**src/rtl/param_padlock.sv**
```systemverilog
// param_padlock: keypad combination lock with fail lockout and auto-relock; PADLOCK_CODE_CHANGE_EN adds in-place code reprogramming.
// Latency: a press is decoded and acted on at the edge that samples it; lock/lockout/fail_count update on that same edge.
// Backpressure: none; presses in LOCKOUT, while a button is held, or while UNLOCKED (outside programming) are dropped.
module param_padlock #(
   parameter int NUM_BUTTONS    = 4,
   parameter int CODE_LEN       = 4,
   parameter logic [CODE_LEN*$clog2(NUM_BUTTONS)-1:0] DEFAULT_CODE = {2'd0, 2'd3, 2'd1, 2'd2},
   parameter int MAX_FAILS      = 3,
   parameter int LOCKOUT_CYCLES = 1000,
   parameter int UNLOCK_CYCLES  = 5000
) (
   input  logic                             clk,
   input  logic                             reset,
   input  logic [NUM_BUTTONS-1:0]           buttons,
   input  logic                             relock,
`ifdef PADLOCK_CODE_CHANGE_EN
   // "program" is a reserved word, so the reprogram enable is program_en
   input  logic                             program_en,
`endif
   output logic                             lock,
   output logic                             lockout,
   output logic [$clog2(MAX_FAILS+1)-1:0]   fail_count
);

   localparam int DW    = $clog2(NUM_BUTTONS);
   localparam int CW    = CODE_LEN * DW;
   localparam int IW    = (CODE_LEN > 1) ? $clog2(CODE_LEN) : 1;
   localparam int FW    = $clog2(MAX_FAILS + 1);
   localparam int MAX_T = (LOCKOUT_CYCLES > UNLOCK_CYCLES) ? LOCKOUT_CYCLES : UNLOCK_CYCLES;
   localparam int TW    = $clog2(MAX_T + 1);

   typedef enum logic [1:0] {
      LOCKED   = 2'd0,
      UNLOCKED = 2'd1,
      LOCKOUT  = 2'd2
   } state_t;

   state_t                 state, state_nxt;
   logic [NUM_BUTTONS-1:0] btn_q;
   logic [IW-1:0]          idx, idx_nxt;
   logic [CW-1:0]          entry, entry_nxt, full_entry;
   logic                   entry_bad, entry_bad_nxt;
   logic [FW-1:0]          fail_nxt;
   logic [TW-1:0]          timer, timer_nxt;
   logic                   lock_nxt, lockout_nxt;
   logic                   press, press_ok, match;
   logic [DW-1:0]          digit;
   logic [CW-1:0]          code;

`ifdef PADLOCK_CODE_CHANGE_EN
   logic [CW-1:0]          code_nxt;
   logic [CW-1:0]          new_code, new_code_nxt, new_full;
   logic [IW-1:0]          pidx, pidx_nxt;
`else
   localparam logic [CW-1:0] FIXED_CODE = DEFAULT_CODE;
   assign code = FIXED_CODE;
`endif

   // Press = rising edge of "any button"; multi-bit presses are kept but flagged as invalid.
   always_comb begin
      press    = (buttons != '0) && (btn_q == '0);
      press_ok = (buttons & (buttons - NUM_BUTTONS'(1))) == '0;
      digit    = '0;
      for (int i = 0; i < NUM_BUTTONS; i++) begin
         if (buttons[i]) digit = DW'(i);
      end
   end

   always_comb begin
      full_entry                  = entry;
      full_entry[idx*DW +: DW]    = digit;
      match = !entry_bad && press_ok && (full_entry == code);
   end

`ifdef PADLOCK_CODE_CHANGE_EN
   always_comb begin
      new_full                 = new_code;
      new_full[pidx*DW +: DW]  = digit;
   end
`endif

   always_comb begin
      state_nxt     = state;
      idx_nxt       = idx;
      entry_nxt     = entry;
      entry_bad_nxt = entry_bad;
      fail_nxt      = fail_count;
      timer_nxt     = timer;
`ifdef PADLOCK_CODE_CHANGE_EN
      code_nxt      = code;
      new_code_nxt  = new_code;
      // Buffer survives only while programming stays asserted in UNLOCKED
      pidx_nxt      = (state == UNLOCKED && program_en) ? pidx : '0;
`endif

      case (state)
         LOCKED: begin
            if (press) begin
               if (idx == IW'(CODE_LEN - 1)) begin
                  idx_nxt       = '0;
                  entry_nxt     = '0;
                  entry_bad_nxt = 1'b0;
                  if (match) begin
                     state_nxt = UNLOCKED;
                     fail_nxt  = '0;
                     timer_nxt = '0;
                  end else begin
                     fail_nxt = fail_count + FW'(1);
                     if (fail_nxt == FW'(MAX_FAILS)) begin
                        state_nxt = LOCKOUT;
                        timer_nxt = '0;
                     end
                  end
               end else begin
                  entry_nxt     = full_entry;
                  entry_bad_nxt = entry_bad | ~press_ok;
                  idx_nxt       = idx + IW'(1);
               end
            end
         end

         LOCKOUT: begin
            if (timer == TW'(LOCKOUT_CYCLES - 1)) begin
               state_nxt = LOCKED;
               fail_nxt  = '0;
               idx_nxt   = '0;
               timer_nxt = '0;
            end else begin
               timer_nxt = timer + TW'(1);
            end
         end

         UNLOCKED: begin
            if (relock) begin
               state_nxt = LOCKED;
               idx_nxt   = '0;
               timer_nxt = '0;
            end
`ifdef PADLOCK_CODE_CHANGE_EN
            else if (program_en) begin
               // Relock timer is frozen while a new code is being keyed in
               if (press) begin
                  if (!press_ok) begin
                     pidx_nxt = '0;
                  end else if (pidx == IW'(CODE_LEN - 1)) begin
                     code_nxt  = new_full;
                     pidx_nxt  = '0;
                     state_nxt = LOCKED;
                     idx_nxt   = '0;
                     timer_nxt = '0;
                  end else begin
                     new_code_nxt = new_full;
                     pidx_nxt     = pidx + IW'(1);
                  end
               end
            end
`endif
            else if (timer == TW'(UNLOCK_CYCLES - 1)) begin
               state_nxt = LOCKED;
               idx_nxt   = '0;
               timer_nxt = '0;
            end else begin
               timer_nxt = timer + TW'(1);
            end
         end

         default: begin
            state_nxt = LOCKED;
            idx_nxt   = '0;
            timer_nxt = '0;
         end
      endcase

      lock_nxt    = (state_nxt != UNLOCKED);
      lockout_nxt = (state_nxt == LOCKOUT);
   end

   always_ff @(posedge clk) begin
      if (reset) begin
         state      <= LOCKED;
         btn_q      <= '0;
         idx        <= '0;
         entry      <= '0;
         entry_bad  <= 1'b0;
         fail_count <= '0;
         timer      <= '0;
         lock       <= 1'b1;
         lockout    <= 1'b0;
      end else begin
         state      <= state_nxt;
         btn_q      <= buttons;
         idx        <= idx_nxt;
         entry      <= entry_nxt;
         entry_bad  <= entry_bad_nxt;
         fail_count <= fail_nxt;
         timer      <= timer_nxt;
         lock       <= lock_nxt;
         lockout    <= lockout_nxt;
      end
   end

`ifdef PADLOCK_CODE_CHANGE_EN
   always_ff @(posedge clk) begin
      if (reset) begin
         code     <= DEFAULT_CODE;
         new_code <= '0;
         pidx     <= '0;
      end else begin
         code     <= code_nxt;
         new_code <= new_code_nxt;
         pidx     <= pidx_nxt;
      end
   end
`endif

endmodule

```
**config.mk**
```make
export PLATFORM = ihp-sg13g2
export DESIGN_NAME = param_padlock
export DESIGN_NICKNAME = d
export VERILOG_FILES = /design/src/rtl/param_padlock.sv
export SDC_FILE = /design/constraint.sdc
export NUM_CORES = 1
export LEC_CHECK = 0
export BUFFER_PORTS_ARGS = -buffer_cell sg13g2_buf_4
export CORE_MARGIN = 20
export CORE_UTILIZATION = 40
export CTS_CLUSTER_SIZE = 4
export DETAILED_ROUTE_END_ITERATION = 8
export GPL_TIMING_DRIVEN = 1
export SLEW_MARGIN = 30
export SYNTH_ARGS = -nofsm -noshare
export SYNTH_HDL_FRONTEND = slang
export SYNTH_SLANG_ARGS = --single-unit
```
**constraint.sdc**
```tcl
create_clock -name clk -period 1.15 [get_ports clk]
set_input_delay 0.0575 -clock clk [delete_from_list [all_inputs] [get_ports clk]]
set_output_delay 0.0575 -clock clk [all_outputs]
set_load 0.03 [all_outputs]
```
==> results.cfg, run 1 <==
[status]
outcome = finished, violations left
failed_checks = negative setup slack

[clock_tree]
clock-root-buffer = buf_4
cts_buffer_depth = 2
tritoncts = built
cts_sinks = 33
cts_htree_levels = 3
clock_latency_ps = 230
path_clk_slew_ps = 40
numCtsBuffers = 9

[floorplanning]
die_y_microns = 136
die_w_microns = 136
coreArea_sq_um = 8670
n_tap_cell = 0
row_count = 24
ios = 11
dieArea_sq_um = 18500
start_util = 0.424

[global_route]
grt.total_usage = 0.0630
grt_max_degree = 9
grt_pass1_wl_microns = 13000
antenna_found_initial = 0
grt_pass1_vias = 2255
overflow = 0

[setup_path]
critPathKind = reg -> reg
crit_buf_inv = 2
critPathMaxStageDelay_ps = 220
crit_arrival_ps = 1410
cp.required_ps = 1250
path_common_cell = o21ai_1
start_kind = flip-flop
path_max_fanout = 8
crit_chain = buf_2, nor2b_2, o21ai_1, nand2_1, nand4_1, o21ai_1, buf_4, a221oi_1
critPathCaptureType = flip-flop
worst_path_max_delay_cell = o21ai_1
cp_top_family = compound AO/OA/AOI/OAI gates

[synthesis]
yosys_register_bits = 33
yosysWarnings = 1
syn-cell-area_sq_um = 3680
synthCells = 256
ys_types = 29
avgSynthCellArea_sq_um = 14.4
synth-main-ff-cell = dfrbpq_1
ys_seq_area_frac = 0.440

[cells_and_area]
fin_nets = 388
seq_area_sq_um = 1620
antenna_cells = 0
final_cells = 386
area_growth_pct = 35.3
fin_util = 0.574
fillers = 507
multiInputGateArea_sq_um = 2000
drive_gt1_frac = 0.163

[drt]
drt-initial-drc-count = 158
drc = 0
metal3_length_microns = 3570
wl_metal2_microns = 3970
wl_per_cell_microns = 20.4
metal4_length_microns = 322
num_vias = 2200
routed_via_density = 5.70
ant_nets = 0
drtPass1Iterations = 4
drt_wl_total_microns = 7870

[timing]
final_max_slew_viol_count = 0
setup_viol = 20
relSlewSlack = 0.887
min_period_ps = 1310
finalCritPeriodShare = 1.14
rsz0062_at_grt = true
setup_slack_ps = -165
drv_fanout = 0
hold_viol = 0
max_freq_ghz = 0.761
skew_ps = 7.93
worst-slew-pin-transition_ps = 283

[power_and_ir_drop]
peakVddDrop_uv = 5050
power_w = 0.00248
p_per_area_nw_per_um2 = 499
power.leakage_nw = 250

[run]
drv_cap = 0

[placement]
dp_cells = 349
dp_hpwl_microns = 5570
io_buffers = 10
place.gp.congestion = 0.477

[hold_path]
hp-class = in -> reg
==> kinds of logic (layout without fill, tap and decap cells) <==
logic type | count (synthesis) | in the layout | share of synthesized area
AOI/OAI and AO/OA | 73 | 73 | 0.195
xor gates and xnor gates | 2 | 2 | 0.00790
buffers and inverters | 22 | 120 | 0.0429
DFF | 33 | 33 | 0.440
other | 1 | 33 | 0.00197
and+or+nand+nor | 125 | 125 | 0.312
==> metrics by stage <==
step	cell area (sq um)	hold slack [ps]	setup WS, ps	setup TNS [ps]
after global routing	4970	69.2	-235	-3930
after global placement	4460	217	-136	-1480
after detailed placement	4460	221	-133	-1610
after floorplan	3950	148	-64.2	-254
after CTS	4800	67.2	-97.5	-1030
final	4970	77.2	-165	-2230
==> tightest hold or removal path, delay by kind of cell <==
kind	cells	cell delay (ps)
and+or+nand+nor	1	70
buffers and inverters	2	140
==> metal layers <==
metal,global-route usage,part of all wire
Metal2,0.156,0.50
Metal3,0.102,0.45
Metal4,0,0.041
Metal5,0,0
==> placed cells by master, fill, tap and decap left out, types with 6 or more instances in the layout <==
cell type	n
nand2_1	18
nand3_1	7
or2_1	9
and2_1	9
a21oi_1	31
tiehi	33
a221oi_1	6
nand2b_1	10
nor2_1	17
nor3_1	6
nand4_1	6
dfrbpq_1	29
buf_4	24
inv_1	18
buf_2	13
o21ai_1	25
buf_1	59
nor2b_1	10
==> worst paths after layout <==
path	startpoint	endpoint	slack (ps)	depth (start not counted)
worst min-delay path	buttons[2]	btn_q[2]	80	3
worst max-delay path	idx[0]	timer[4]	-160	8
worst min register to register	entry[6]	entry[6]	280	1
worst max register to register	idx[0]	timer[4]	-160	8
==> state kept, by name, summed over array words and instances (netlist names) <==
name / count
fail_count: 2
timer: 13
btn_q: 4
entry_bad: 1
idx: 2
lock: 1
lockout: 1
state: 1
entry: 8
==> synthesized netlist by cell type (2+ instances only) <==
| library cell | count | area share |
|---|---|---|
| nand3b_1 | 4 | 0.014 |
| o21ai_1 | 25 | 0.062 |
| or3_1 | 5 | 0.017 |
| nand3_1 | 7 | 0.017 |
| or2_1 | 9 | 0.022 |
| nor3_1 | 7 | 0.017 |
| or4_1 | 2 | 0.0079 |
| nand4_1 | 6 | 0.018 |
| nor2b_1 | 11 | 0.027 |
| nor2_1 | 20 | 0.039 |
| a21oi_1 | 34 | 0.084 |
| dfrbpq_1 | 33 | 0.44 |
| nand2b_1 | 12 | 0.030 |
| and2_1 | 9 | 0.022 |
| a22oi_1 | 4 | 0.012 |
| nand2_1 | 20 | 0.039 |
| xor2_1 | 2 | 0.0079 |
| nor4_1 | 10 | 0.030 |
| a21o_1 | 3 | 0.010 |
| buf_1 | 9 | 0.018 |
| inv_1 | 11 | 0.016 |
| a221oi_1 | 6 | 0.024 |
==> report_power, final <==
part           switching, W  internal (W)  total (W)
Clock              0.000301      0.000305   0.000606
Combinational      0.000141      0.000119   0.000260
Sequential        0.0000209       0.00159    0.00161
==> final cells by class <==
cell class	count	share of cell area
Timing Repair Buffer	93	0.176
Inverter	11	0.0120
Sequential cell	33	0.327
Clock buffer	9	0.0263
Clock inverter	7	0.00766
Tie cell	33	0.0482
Multi-Input combinational cell	200	0.403
==> repair_timing <==
item / in CTS / in global routing
hold buffers: 4 / 0
endpoints found under the setup margin: 20 / 27
pin swaps: 14 / 16
cloned: 0 / 0
setup buffers: 9 / 11
endpoints found under the hold margin: 6 / 0
resized for setup: 11 / 15
(Power assumes the default switching activity.)
==> run 2, diff against run 1 <==
--- a/config.mk
+++ b/config.mk
@@ -5,6 +5,7 @@
 export SDC_FILE = /design/constraint.sdc
 export NUM_CORES = 1
 export LEC_CHECK = 0
+export ABC_AREA = 1
 export BUFFER_PORTS_ARGS = -buffer_cell sg13g2_buf_4
 export CORE_MARGIN = 20
 export CORE_UTILIZATION = 40
==> results.cfg, run 2 <==
[hold_path]
hp-class = in -> reg
holdCritStartpoint = reset

[drt]
routed_via_density = 4.86
drt_wl_total_microns = 6270
drc = 0
wl_per_cell_microns = 16.7
drtPass1Iterations = 4
num_vias = 1821
drt-initial-drc-count = 58
ant_nets = 0

[global_route]
grt_pass1_vias = 1883
overflow = 0
grt_max_degree = 9
grt.total_usage = 0.0532
grt_pass1_wl_microns = 10500
antenna_found_initial = 0

[setup_path]
start_kind = flip-flop
crit_start = timer[1]
critPathKind = reg -> reg
crit_chain = buf_2, nand2_2, nor3_2, nand4_1, buf_2, nor2_2, nand3_1, nand2_1, nand2_2, nand2_2, a21oi_2
critPathMaxStageDelay_ps = 190
cp.required_ps = 1260
r2r_start = timer[1]
worst_path_max_delay_cell = dfrbpq_1
crit_arrival_ps = 1290
critPathCaptureType = flip-flop
path_common_cell = nand2_2
path_max_fanout = 3

[cells_and_area]
regMostFlops = timer
layout_common_cells = 65 x buf_1, 49 x nand2_1, 33 x tiehi
area_growth_pct = 36.7
fillers = 465
antenna_cells = 0
final_cells = 375
drive_gt1_frac = 0.173
reg_top3 = timer: 13 flops, entry: 8 flops, btn_q: 4 flops
final_common_cell = buf_1
largest_reg_flops = 13
fin_nets = 377

[timing]
max_freq_ghz = 0.851
setup_viol = 9
min_period_ps = 1180
hold_viol = 0
final_max_slew_viol_count = 0
finalCritPeriodShare = 1.02
setup_slack_ps = -25.4
fin_tns_setup_ps = -88.8
relSlewSlack = 0.925
drv_fanout = 0
skew_ps = 10.5
worst-slew-pin-transition_ps = 189
rsz0062_at_grt = true

[floorplanning]
start_util = 0.428
dieArea_sq_um = 17600
row_count = 23
ios = 11
die_y_microns = 133
n_tap_cell = 0
die_w_microns = 133
coreArea_sq_um = 8010

[placement]
place.gp.congestion = 0.473
dp_hpwl_microns = 4550
dpl_worst_slack_ps = -80.0
io_buffers = 10
dp_cells = 339

[synthesis]
synthCells = 242
yosysWarnings = 1
synth.most_common_cell = nand2_1
ys_types = 29
synth_area_leaders = dfrbpq_1 47%, nand2_1 12%, nor2_1 5.7%
synth-main-ff-cell = dfrbpq_1
synth_top_area_share = 0.472
yosysTopAreaCell = dfrbpq_1
ys_seq_area_frac = 0.472
avgSynthCellArea_sq_um = 14.2
synth_common_cells = 57 x nand2_1, 33 x dfrbpq_1, 27 x nor2_1
yosys_register_bits = 33
syn-cell-area_sq_um = 3430

[power_and_ir_drop]
p_per_area_nw_per_um2 = 507
power_w = 0.00237
peakVddDrop_uv = 6840
power.leakage_nw = 224

[clock_tree]
cts_htree_levels = 3
tritoncts = built
cts_buffer_depth = 2
cts_sinks = 33
clock_latency_ps = 240
numCtsBuffers = 9
path_clk_slew_ps = 40
clock-root-buffer = buf_4

[status]
failed_checks = negative setup slack
outcome = finished, violations left

[run]
drv_cap = 0
==> run 2: path summary, 6_finish.rpt <==
check / to / slack [ps] / depth (start not counted)
worst max-delay path: timer[12] / -30 / 11
worst min-delay path: lock / 50 / 3
worst max register to register: timer[12] / -30 / 11
worst min register to register: entry_bad / 290 / 2
==> run 2: what timing repair did <==
item / in CTS / in global routing
endpoints found under the setup margin: 18 / 26
gates resized for setup: 17 / 7
hold endpoints to repair: 5 / 0
hold buffers: 5 / 0
pin swaps: 9 / 12
setup buffers: 11 / 6
==> run 2: per-layer routing <==
metal | GRT usage | wire, microns | vias up
Metal1 | - | - | 1037
Metal2 | 0.144 | 3580 | 767
Metal3 | 0.0768 | 2530 | 17
Metal4 | 0.000807 | 156 | 0
Metal5 | 0 | 0 | -
==> run 2: critical path: cells and delay by family (launching register included) <==
kind / cells / cell delay [ps]
compound gates: 1 / 50
flops: 1 / 190
simple gates: 8 / 630
buf+inv: 2 / 200
==> run 2: per-stage QoR <==
stage / utilization / instance area [sq um] / hold WS, ps
after global placement: 0.529 / 4240 / 217
after global routing: 0.584 / 4680 / 60.5
after floorplan: - / 3660 / 148
final: 0.584 / 4680 / 54.7
after detailed placement: 0.529 / 4240 / 219
after CTS: 0.578 / 4630 / 51.3
==> run 2: kinds of logic after synthesis <==
kind of cell / share of synthesized area
DFF: 0.472
xor gates and xnor gates: 0.0424
AOI/OAI and AO/OA: 0.0890
other: 0.00212
buffers and inverters: 0.0556
and+or+nand+nor: 0.339
==> run 2: cell type report <==
cell class | instances | area, sq um | share of cell area
Sequential cell | 33 | 1620 | 0.346
Multi-Input combinational cell | 177 | 1670 | 0.357
Clock inverter | 7 | 38.1 | 0.00814
Timing Repair Buffer | 91 | 835 | 0.178
Inverter | 25 | 145 | 0.0310
Tie cell | 33 | 240 | 0.0512
Clock buffer | 9 | 131 | 0.0279
==> run 2: where the power goes <==
part / switching (W) / total [W] / internal, W
logic: 0.0000955 / 0.000175 / 0.0000796
registers: 0.0000116 / 0.00159 / 0.00158
clock network: 0.000304 / 0.000608 / 0.000305
